==> src/rtl/cacheline_burst_adaptor.sv <==
// cacheline_burst_adaptor
// Memory-side responder that turns one 256-bit cache line request into a
// 4-beat, 64-bit burst on the physical memory port and pulses resp_o once
// the whole line has moved.

module cacheline_burst_adaptor #(
   parameter int LINE_W  = 256,
   parameter int BURST_W = 64
) (
   input  logic                clk,
   input  logic                rst,
   input  logic [31:0]         address_i,
   input  logic                read_i,
   input  logic                write_i,
   input  logic [LINE_W-1:0]   line_i,
   output logic [LINE_W-1:0]   line_o,
   output logic                resp_o,
   output logic [31:0]         address_o,
   output logic                read_o,
   output logic                write_o,
   output logic [BURST_W-1:0]  burst_o,
   input  logic [BURST_W-1:0]  burst_i,
   input  logic                resp_i
);

   localparam int BEATS = LINE_W / BURST_W;
   localparam int CNT_W = $clog2(BEATS);
   localparam int OFF_W = $clog2(LINE_W / 8);

   typedef enum logic [1:0] {
      IDLE  = 2'd0,
      READ  = 2'd1,
      WRITE = 2'd2,
      DONE  = 2'd3
   } state_t;

   state_t              state_q, state_d;
   logic [CNT_W-1:0]    cnt_q, cnt_d;
   logic [LINE_W-1:0]   buf_q, buf_d;
   logic [31:0]         addr_q, addr_d;

   // The byte offset inside a line never reaches memory; the line is
   // always fetched or stored as a whole.
   logic unused_addr_bits;
   assign unused_addr_bits = ^address_i[OFF_W-1:0];

   // State register plus datapath flops; reset clears everything so an
   // aborted transfer leaves no stale beats behind.
   always_ff @(posedge clk or posedge rst) begin
      if (rst) begin
         state_q <= IDLE;
         cnt_q   <= '0;
         buf_q   <= '0;
         addr_q  <= '0;
      end else begin
         state_q <= state_d;
         cnt_q   <= cnt_d;
         buf_q   <= buf_d;
         addr_q  <= addr_d;
      end
   end

   // Next-state and datapath update: accept a request in IDLE (read wins
   // over write), then count only acknowledged beats until the line is done.
   always_comb begin
      state_d = state_q;
      cnt_d   = cnt_q;
      buf_d   = buf_q;
      addr_d  = addr_q;
      case (state_q)
         IDLE: begin
            if (read_i) begin
               addr_d  = {address_i[31:OFF_W], {OFF_W{1'b0}}};
               cnt_d   = '0;
               state_d = READ;
            end else if (write_i) begin
               addr_d  = {address_i[31:OFF_W], {OFF_W{1'b0}}};
               buf_d   = line_i;
               cnt_d   = '0;
               state_d = WRITE;
            end
         end
         READ: begin
            if (resp_i) begin
               buf_d[cnt_q*BURST_W +: BURST_W] = burst_i;
               cnt_d = cnt_q + 1'b1;
               if (cnt_q == CNT_W'(BEATS - 1)) begin
                  state_d = DONE;
               end
            end
         end
         WRITE: begin
            if (resp_i) begin
               cnt_d = cnt_q + 1'b1;
               if (cnt_q == CNT_W'(BEATS - 1)) begin
                  state_d = DONE;
               end
            end
         end
         DONE: begin
            state_d = IDLE;
         end
         default: begin
            state_d = IDLE;
         end
      endcase
   end

   // Outputs decode from registered state only, so nothing on the request
   // or acknowledge inputs can reach an output in the same cycle.
   always_comb begin
      read_o    = (state_q == READ);
      write_o   = (state_q == WRITE);
      resp_o    = (state_q == DONE);
      line_o    = buf_q;
      address_o = addr_q;
      burst_o   = '0;
      if (state_q == WRITE) begin
         burst_o = buf_q[cnt_q*BURST_W +: BURST_W];
      end
   end

endmodule

==> config.mk <==
export PLATFORM = ihp-sg13g2
export DESIGN_NAME = cacheline_burst_adaptor
export DESIGN_NICKNAME = d
export VERILOG_FILES = /design/src/rtl/cacheline_burst_adaptor.sv
export SDC_FILE = /design/constraint.sdc
export NUM_CORES = 1
export LEC_CHECK = 0
export BUFFER_PORTS_ARGS = -buffer_cell sg13g2_buf_2
export CORE_UTILIZATION = 52
export CTS_BUF_LIST = sg13g2_buf_4
export DETAILED_ROUTE_END_ITERATION = 16
export GPL_TIMING_DRIVEN = 0
export HOLD_SLACK_MARGIN = 0.12
export PLACE_DENSITY_LB_ADDON = 0.2
export SLEW_MARGIN = 20
export SYNTH_ARGS = -nofsm -noshare
export SYNTH_HDL_FRONTEND = slang
export SYNTH_SLANG_ARGS = --single-unit
==> constraint.sdc <==
create_clock -name clk -period 6 [get_ports clk]
set_input_delay 0 -clock clk [delete_from_list [all_inputs] [get_ports clk]]
set_output_delay 0 -clock clk [all_outputs]
set_load 0.005 [all_outputs]
==> impl_metrics.json, run 1 <==
{
  "crit_type": "reg -> out",
  "top_level_ports": 712,
  "grt-ovfl-total": 0,
  "ant_nets": 0,
  "cp_max_fo": 8,
  "tapCellCount": 0,
  "tritoncts": "built",
  "holdPathStages": 3,
  "drc": 0,
  "arrival_ns": 2.50,
  "required_ns": 6.00,
  "ir_drop_uv": 5134,
  "maxCapViolations": 0,
  "yosys_warnings": 1,
  "max_slew_margin_pct": 77.67,
  "hold_class": "in -> reg",
  "p_leak_nw": 1154,
  "antenna_found_initial": 0,
  "cts_setup_buffers": 0,
  "grt_max_degree": 11,
  "hold_viol": 0,
  "vias": 25040,
  "die_area_sq_um": 77560,
  "final_util_pct": 83.89,
  "synth_area_sq_um": 30830,
  "portBuffers": 700,
  "layout.nets": 3667,
  "finalPower_mw": 10.97,
  "drive_above_1_share_pct": 28.35,
  "layout_min_cycle_time_ns": 2.498,
  "vias_per_cell": 7.472,
  "dp_hpwl_microns": 102000,
  "cts_buffer_depth": 3,
  "grt_pass1_wl_microns": 211200,
  "drt_iter0_markers": 3791,
  "numCtsBuffers": 60,
  "outcome": "complete, no violations",
  "cts.clk_slew.worst_paths_ns": 0.05,
  "die_h_microns": 278.5,
  "yosys.area.top_type_share_pct": 45.60,
  "synth_area_per_cell_sq_um": 17.82,
  "cp-start-kind": "flop",
  "synth_top_cell_by_area": "dfrbpq_1",
  "dieWidth_microns": 278.5,
  "place.gp.congestion": 0.6256,
  "setup_viol": 0,
  "clock_sinks": 287,
  "metal4_length_microns": 26340,
  "initial_utilization_pct": 52.47,
  "worst_pin_slew_ns": 0.5600,
  "drt_pre_antenna_iters": 5,
  "h-tree-depth": 3,
  "max_freq_ghz": 0.4004,
  "cts-resized-gates": 0,
  "rows": 64,
  "synth_seq_cells": 287,
  "grt_usage_pct": 24.62,
  "final_common_cell": "buf_2",
  "ys_seq_area_share_pct": 45.60,
  "drv_fanout": 0,
  "syn_inst": 1730,
  "min_period_over_period_pct": 41.63,
  "antenna_cells": 0,
  "drv_slew": 0,
  "powerDensity_nw_per_um2": 222.6,
  "yosys-top-cells-area": "dfrbpq_1 (46%), a221oi_1 (12%), mux4_1 (7.9%)",
  "reg2reg_depth": 10,
  "clock_latency_ns": 0.44,
  "finalWirelength_microns": 152000,
  "wl_metal3_microns": 61410,
  "skew_ns": 0.04096,
  "grt_setup_unrepaired": "false",
  "metal2_length_microns": 62560,
  "grt_pass1_vias": 23500,
  "core_area_sq_um": 58760,
  "synth.distinct_cells": 30,
  "final_cell_mix": "buf_2 (794), dlygate4sd3_1 (551), buf_1 (320)",
  "wire_per_inst_microns": 45.35,
  "cp-end-kind": "primary output",
  "root_buffer": "buf_4",
  "syn_to_final_growth_pct": 59.88
}
## path summary, 6_finish.rpt
kind,start,endpoint,slack (ns)
worst max-delay path,cnt_q[0]$_DFFE_PP0P_,burst_o[57],3.50
max in group asynchronous,rst,line_o[128]$_DFFE_PP0P_,4.84
min in group asynchronous,rst,line_o[39]$_DFFE_PP0P_,0.34
worst min-delay path,address_i[6],address_o[6]$_DFFE_PP0P_,0.15
worst min register to register,address_o[15]$_DFFE_PP0P_,address_o[15]$_DFFE_PP0P_,0.33
worst max register to register,cnt_q[0]$_DFFE_PP0P_,line_o[184]$_DFFE_PP0P_,3.51
## sequential cells by signal (all words and copies together), names as in the netlist
signal and cells:
cnt_q 2, address_o 27, line_o 256, state_q 2
## stage by stage
step	setup slack, ns	cells	setup TNS [ns]	instance area, sq um	hold slack, ns
3_5_place_dp	4.021	2696	0	39110	0.1811
3_3_place_gp	-1.260	2434	-315.74	37210	0.1776
2_1_floorplan	0.9497	1734	0	30860	0.1121
4_1_cts	3.581	3347	0	49240	0.1224
6_report	3.502	3351	0	49290	0.1520
5_1_grt	3.379	3351	0	49290	0.1196
## layer usage
metal   up-vias  track usage, %  part of all wire (%)
Metal3     2965           35.46                    40
Metal5        -          0.2105                   1.1
Metal4      200           7.851                    17
Metal2    11840           58.02                    41
Metal1    10040               -                     -
## power by group
part / total [mW] / internal (mW) / switching, mW
clock: 0.991 / 0.422 / 0.568
combinational: 5.53 / 3.07 / 2.46
sequential: 4.45 / 3.82 / 0.630
## worst max-delay path, cell delays in order, from the launching register on
cell and delay (ns):
dfrbpq_1 0.19, buf_8 0.08, buf_1 0.28, buf_2 0.18, buf_1 0.24, buf_4 0.20, buf_1 0.36, mux4_1 0.35
and2_1 0.11, buf_2 0.09
## cells in the mapped netlist
library cell,instances
a21o_1,1
a21oi_1,257
a221oi_1,256
a22oi_1,1
and2_1,69
buf_1,57
buf_2,94
buf_4,32
buf_8,46
dfrbpq_1,287
inv_1,257
inv_2,1
inv_4,1
mux2_1,28
mux4_1,64
nand2_1,1
nand2b_1,2
nand2b_2,1
nand3_1,1
nand3b_1,2
nand4_1,1
nor2_1,3
nor2b_1,4
nor3_1,64
nor4_1,192
o21ai_1,3
or2_1,2
or3_1,1
or4_1,1
tielo,1
## cells by family (layout without fill, tap and decap cells)
kind of cell | count (synthesis) | after routing | synth area share, %
compound gates | 518 | 518 | 19.78
simple gates | 344 | 344 | 11.31
buf+inv | 488 | 2105 | 13.73
flops | 287 | 287 | 45.60
other cells | 1 | 5 | 0.02354
mux | 92 | 92 | 9.557
## layout make-up
| cell class | count | area [sq um] |
|---|---|---|
| multi-input combinational | 954 | 12530 |
| tie | 5 | 36.29 |
| timing repair buffer | 1514 | 17260 |
| sequential | 287 | 14060 |
| clock inverter | 38 | 232.2 |
| inverter | 259 | 1417 |
| clock buffer | 65 | 943.5 |
| fill | 1807 | 9466 |
| buffer | 229 | 2816 |
## what timing repair did
| item | 4_1_cts | 5_1_grt |
|---|---|---|
| hold buffers | 548 | 3 |
| endpoints found under the hold margin | 286 | 3 |
| endpoints found under the setup margin | 0 | 0 |
Power figures use the tool's default switching activity.
==> run 2, diff against run 1 <==
ABC_AREA = 1   (was not set)
CORE_UTILIZATION = 48   (was 52)
clock period = 2.2 ns   (was 6 ns; I/O delays follow)
==> run 2 against run 1 <==
Sequential share of layout area is 0.43 points lower. Largest cell class unchanged. Sequential power increased to 2.7 times the previous value. Core utilization decreased by 9.3 points. Cell area is 1.5% higher. Die area is 14% higher. Via count shrank 5.6%. Synthesized cell count is 28% higher. Critical path depth grew 4. Combinational power rose to 2.6 times the previous value. Non-clock buffer count shrank 163. Critical endpoint is now line_o[5]$_DFFE_PP0P_. Area after synthesis is 6.7% higher. Clock-buffer cell count stayed put.
==> impl_metrics.json, run 2 <==
{
  "finalWirelength_microns": 139300,
  "syn_to_final_growth_pct": 52.11,
  "ir_drop_uv": 26040,
  "cp_max_fo": 8,
  "r2r-start": "state_q[0]$_DFFE_PP0P_",
  "finalHoldWorstSlack_ns": 0.1574,
  "synthTopCellsByCount": "nand2_1 (693), nand2_2 (484), dfrbpq_1 (287)",
  "hold_class": "in -> reg",
  "h-tree-depth": 3,
  "min_period_over_period_pct": 94.69,
  "place.gp.congestion": 0.6271,
  "drv_slew": 0,
  "drt_pre_antenna_iters": 5,
  "grtUsagemetal4_pct": 3.373,
  "grt_pass1_vias": 22370,
  "drv_fanout": 0,
  "synth.distinct_cells": 22,
  "r2r_setup_slack_ns": 0.12,
  "grt_usage_pct": 19.76,
  "layout.nets": 4051,
  "globalRoutemetal3Util_pct": 30.55,
  "synth_seq_cells": 287,
  "setup_viol": 0,
  "clock_sinks": 287,
  "dp_hpwl_microns": 100500,
  "final_common_cell": "buf_2",
  "cp-start-kind": "flop",
  "drc": 0,
  "die_h_microns": 296.8,
  "yosys-top-cells-area": "dfrbpq_1 (43%), nand2_2 (16%), nand2_1 (15%)",
  "fin_area_sq_um": 50050,
  "crit_path_end": "line_o[5]$_DFFE_PP0P_",
  "top_level_ports": 712,
  "yosys_warnings": 1,
  "finalPower_mw": 29.09,
  "worst_pin_slew_ns": 0.4143,
  "die_area_sq_um": 88110,
  "clock_latency_ns": 0.45,
  "crit_type": "reg -> reg",
  "r2r_end": "line_o[5]$_DFFE_PP0P_",
  "drt_iter0_markers": 2561,
  "yosys.area.top_type_share_pct": 42.73,
  "vias_per_cell": 6.338,
  "place_ws_ns": -0.2171,
  "skew_ns": 0.02311,
  "final.setup.tns_ns": 0,
  "arrival_ns": 2.39,
  "initial_utilization_pct": 49.03,
  "root_buffer": "buf_4",
  "hold_viol": 0,
  "wire_per_inst_microns": 37.37,
  "core_area_sq_um": 67120,
  "grt_pass1_wl_microns": 194300,
  "nFillCells": 2830,
  "tapCellCount": 0,
  "antenna_found_initial": 0,
  "busiest_layer": "Metal2",
  "maxCapViolations": 0,
  "syn_inst": 2220,
  "vias": 23630,
  "largest_reg_flops": 256,
  "grt-ovfl-total": 0,
  "synth_top_cell_by_area": "dfrbpq_1",
  "final_util_pct": 74.57,
  "synth_area_sq_um": 32910,
  "portBuffers": 701,
  "max_slew_margin_pct": 83.48,
  "place_area_sq_um": 40850,
  "grt_max_degree": 9,
  "drive_above_1_share_pct": 38.76,
  "layout.cells.non_filler": 3728,
  "cts.clk_slew.worst_paths_ns": 0.05,
  "synth_area_per_cell_sq_um": 14.82,
  "ys_seq_area_share_pct": 42.73,
  "dp.cells": 3139,
  "layout_setup_ws_ns": 0.1169,
  "layout_min_cycle_time_ns": 2.083,
  "grt.metal2_usage_pct": 47.12,
  "max_freq_ghz": 0.4801,
  "cp-end-kind": "flop",
  "synthFlopType": "dfrbpq_1",
  "final_cell_mix": "buf_2 (781), nand2_1 (693), dlygate4sd3_1 (489)",
  "p_leak_nw": 1581,
  "crit_start": "state_q[0]$_DFFE_PP0P_",
  "cts_buffer_depth": 3,
  "rows": 68,
  "ant_nets": 0,
  "numCtsBuffers": 64,
  "yosysMostFrequentCell": "nand2_1",
  "powerDensity_nw_per_um2": 581.2,
  "required_ns": 2.51,
  "outcome": "complete, no violations",
  "reg2reg_depth": 13,
  "tritoncts": "built",
  "antenna_cells": 0,
  "dieWidth_microns": 296.8
}
==> run 2: changes by cell type after synthesis, sizes merged, moves of 64 or more <==
cell / change
a221oi: -256
mux4: -64
o21ai: +191
inv: -182
nand2: +1176
a22oi: +127
and2: -69
nor4: -192
nand3: +66
a21oi: -188
==> run 2: kinds of logic (layout without fill, tap and decap cells) <==
| logic type | count (synthesis) | in the layout | share of synthesized area [%] |
|---|---|---|---|
| AND/OR/NAND/NOR | 1261 | 1261 | 33.66 |
| flip-flops | 287 | 287 | 42.73 |
| multiplexers | 27 | 27 | 1.489 |
| other | 1 | 5 | 0.02206 |
| buffers and inverters | 253 | 1757 | 10.56 |
| AO/OA/AOI/OAI | 391 | 391 | 11.54 |
==> run 2: cell type report <==
cell class                 count  area, sq um  share of cell area, %
clock buffer                  65        943.5                  1.885
multi-input combinational   1679        15360                  30.70
inverter                      77        435.5                 0.8700
tie                            5        36.29                0.07250
clock inverter                35        219.5                 0.4386
timing repair buffer        1404        15950                  31.86
buffer                       176         3045                  6.083
sequential                   287        14060                  28.09
==> run 2: where the power goes <==
part	switching (mW)	internal, mW
clock	1.47	1.15
combinational	7.87	6.78
sequential	1.56	10.3
total	10.9	18.2
==> run 2: critical path: stages, from the launching register on <==
cell	delay (ns)
dfrbpq_1	0.19
buf_8	0.08
inv_4	0.03
nor2_2	0.06
buf_8	0.10
buf_4	0.10
buf_1	0.23
buf_2	0.17
buf_1	0.22
nand3_1	0.15
o21ai_1	0.07
dlygate4sd3_1	0.41
nand2_1	0.11
nand2_2	0.05
==> run 2: metal layers <==
layer | vias to the layer above | wire length [microns]
Metal1 | 10360 | -
Metal2 | 11260 | 61570
Metal3 | 1940 | 60520
Metal4 | 71 | 16770
Metal5 | - | 463
==> run 2: how the worst min path moves through the flow <==
stage / startpoint / endpoint / slack [ns] / depth (start not counted)
2_1_floorplan: address_i[24] / address_o[24]$_DFFE_PP0P_ / 0.13 / 1
3_3_place_gp: address_i[21] / address_o[21]$_DFFE_PP0P_ / 0.19 / 2
3_5_place_dp: address_i[26] / address_o[26]$_DFFE_PP0P_ / 0.20 / 2
4_1_cts: address_i[26] / address_o[26]$_DFFE_PP0P_ / 0.12 / 3
5_1_grt: address_i[22] / address_o[22]$_DFFE_PP0P_ / 0.10 / 3
6_report: address_i[22] / address_o[22]$_DFFE_PP0P_ / 0.16 / 3
==> run 2: repair_timing <==
action	in CTS	in global routing
hold buffers	485	4
setup buffers	0	0
endpoints found under the setup margin	133	206
endpoints found under the hold margin	287	4
gates resized for setup	3	19
gates cloned	0	0
==> run 3, diff against run 2 <==
CORE_UTILIZATION = 40   (was 48)
==> run 3 against run 2 <==
Die area is 18% higher. Sequential share of layout area is 0.10 points higher. Core utilization is 13 points lower. Fmax is 0.40% lower. Power is 0.70% lower.
==> impl_metrics.json, run 3 (synthesis results as in run 2) <==
{
  "outcome": "complete, no violations",
  "slowest_stage": "dlygate4sd3_1",
  "layout_min_cycle_time_ns": 2.092,
  "grt_max_degree": 9,
  "finalWirelength_microns": 140000,
  "cts_buffer_depth": 3,
  "root_buffer": "buf_4",
  "grt_usage_pct": 17.04,
  "drc": 0,
  "crit_chain": "buf_8, inv_4, nor2_2, buf_8, buf_8, buf_4, buf_1, nand3_1, o21ai_1, dlygate4sd3_1, nand2_1, dlygate4sd3_1, nand2_1",
  "r2r-start": "state_q[0]$_DFFE_PP0P_",
  "drv_fanout": 0,
  "cp_common_cell": "buf_8",
  "cp_max_fo": 8,
  "initial_utilization_pct": 40.50,
  "max_slew_margin_pct": 83.04,
  "holdPathStages": 6,
  "tapCellCount": 0,
  "reg2reg_depth": 13,
  "crit_start": "state_q[0]$_DFFE_PP0P_",
  "worst_pin_slew_ns": 0.4253,
  "tritoncts": "built",
  "p_leak_nw": 2427,
  "cp-end-kind": "flop",
  "core_area_sq_um": 81240,
  "dp.cells": 3138,
  "drt_pre_antenna_iters": 5,
  "cts_setup_buffers": 0,
  "layout.cells.non_filler": 3719,
  "grt_pass1_wl_microns": 194500,
  "cpPeakStageDelay_ns": 0.39,
  "cts.clk_slew.worst_paths_ns": 0.05,
  "antenna_found_initial": 0,
  "dp_hpwl_microns": 106000,
  "powerDensity_nw_per_um2": 579.2,
  "h-tree-depth": 3,
  "antenna_cells": 0,
  "vias_per_cell": 6.121,
  "hold_viol": 0,
  "syn_to_final_growth_pct": 51.55,
  "portBuffers": 701,
  "drv_slew": 0,
  "layout_setup_ws_ns": 0.1085,
  "drt_iter0_markers": 2057,
  "final_cell_mix": "buf_2 (784), nand2_1 (693), nand2_2 (484)",
  "skew_ns": 0.01416,
  "place.gp.congestion": 0.6117,
  "die_area_sq_um": 103600,
  "wire_per_inst_microns": 37.64,
  "layout.nets": 4037,
  "drive_above_1_share_pct": 39.02,
  "critPathTopFamily": "buffers and inverters",
  "worst-path-buf-inv": 8,
  "ant_nets": 0,
  "cp-start-kind": "flop",
  "max_freq_ghz": 0.4781,
  "die_h_microns": 321.8,
  "clock_sinks": 287,
  "hold_class": "in -> reg",
  "ir_drop_uv": 28300,
  "clock_latency_ns": 0.46,
  "grt_pass1_vias": 22450,
  "top_level_ports": 712,
  "min_period_over_period_pct": 95.07,
  "final_common_cell": "buf_2",
  "final_util_pct": 61.39,
  "largest_reg_flops": 256,
  "crit_type": "reg -> reg",
  "maxCapViolations": 0,
  "setup_viol": 0,
  "vias": 22760,
  "dieWidth_microns": 321.8,
  "numCtsBuffers": 65,
  "required_ns": 2.54,
  "arrival_ns": 2.43,
  "critical_path_cell_count": 13,
  "grt-ovfl-total": 0,
  "finalHoldWorstSlack_ns": 0.1816,
  "rows": 75,
  "place_ws_ns": -0.2488,
  "grt_setup_unrepaired": "false",
  "final.setup.tns_ns": 0,
  "min-delay-start": "line_i[87]"
}
-- run 3: cell types whose count changed in the layout (fill, tap and decap cells not counted) --
cell / delta
buf_2: +3
inv_2: +1
buf_1: -6
buf_4: +2
dlygate4sd3_1: -14
inv_1: +5
-- run 3: cell type report --
type                       count  area [sq um]
fill                        4190         31370
timing repair buffer        1389         15730
multi-input combinational   1679         15360
sequential                   287         14060
buffer                       176          3045
clock buffer                  65         943.5
inverter                      77         435.5
clock inverter                41         254.0
tie                            5         36.29
-- run 3: metrics by stage --
step | instance area (sq um) | total power [mW]
after CTS | 49830 | 28.44
final | 49870 | 28.88
after floorplan | 32940 | 18.52
after detailed placement | 40850 | 24.74
after global placement | 39300 | 23.55
after global routing | 49870 | 30.24
-- run 3: worst min-delay path: stages --
cell and delay [ns]:
dlygate4sd3_1 0.36, buf_2 0.08, nand2_1 0.04, o21ai_1 0.05, nand2_1 0.04, nand2_2 0.04
-- run 3: layer usage --
layer   global-route usage, %  vias to the layer above  wire, microns
Metal5                      0                        -            241
Metal3                  26.50                     1554          60630
Metal2                  40.51                    10840          64540
Metal4                  2.692                       42          14570
Metal1                      -                    10330              -
-- run 3: worst paths after layout --
check                                          end  slack, ns
min reg2reg                line_o[241]$_DFFE_PP0P_       0.31
max                         line_o[62]$_DFFE_PP0P_       0.11
min                         line_o[87]$_DFFE_PP0P_       0.18
min in group asynchronous   line_o[60]$_DFFE_PP0P_       0.23
max reg2reg                 line_o[62]$_DFFE_PP0P_       0.11
max in group asynchronous  line_o[218]$_DFFE_PP0P_       1.27
-- run 3: timing repair --
item,in CTS,in global routing
endpoints found under the hold margin,287,0
pin swaps,0,1
hold buffers,475,0
resized for setup,12,17
setup endpoints to repair,159,156
-- run 3: where the power goes --
group	switching (mW)	internal, mW
Combinational	7.79	6.68
Sequential	1.49	10.3
Clock	1.50	1.16
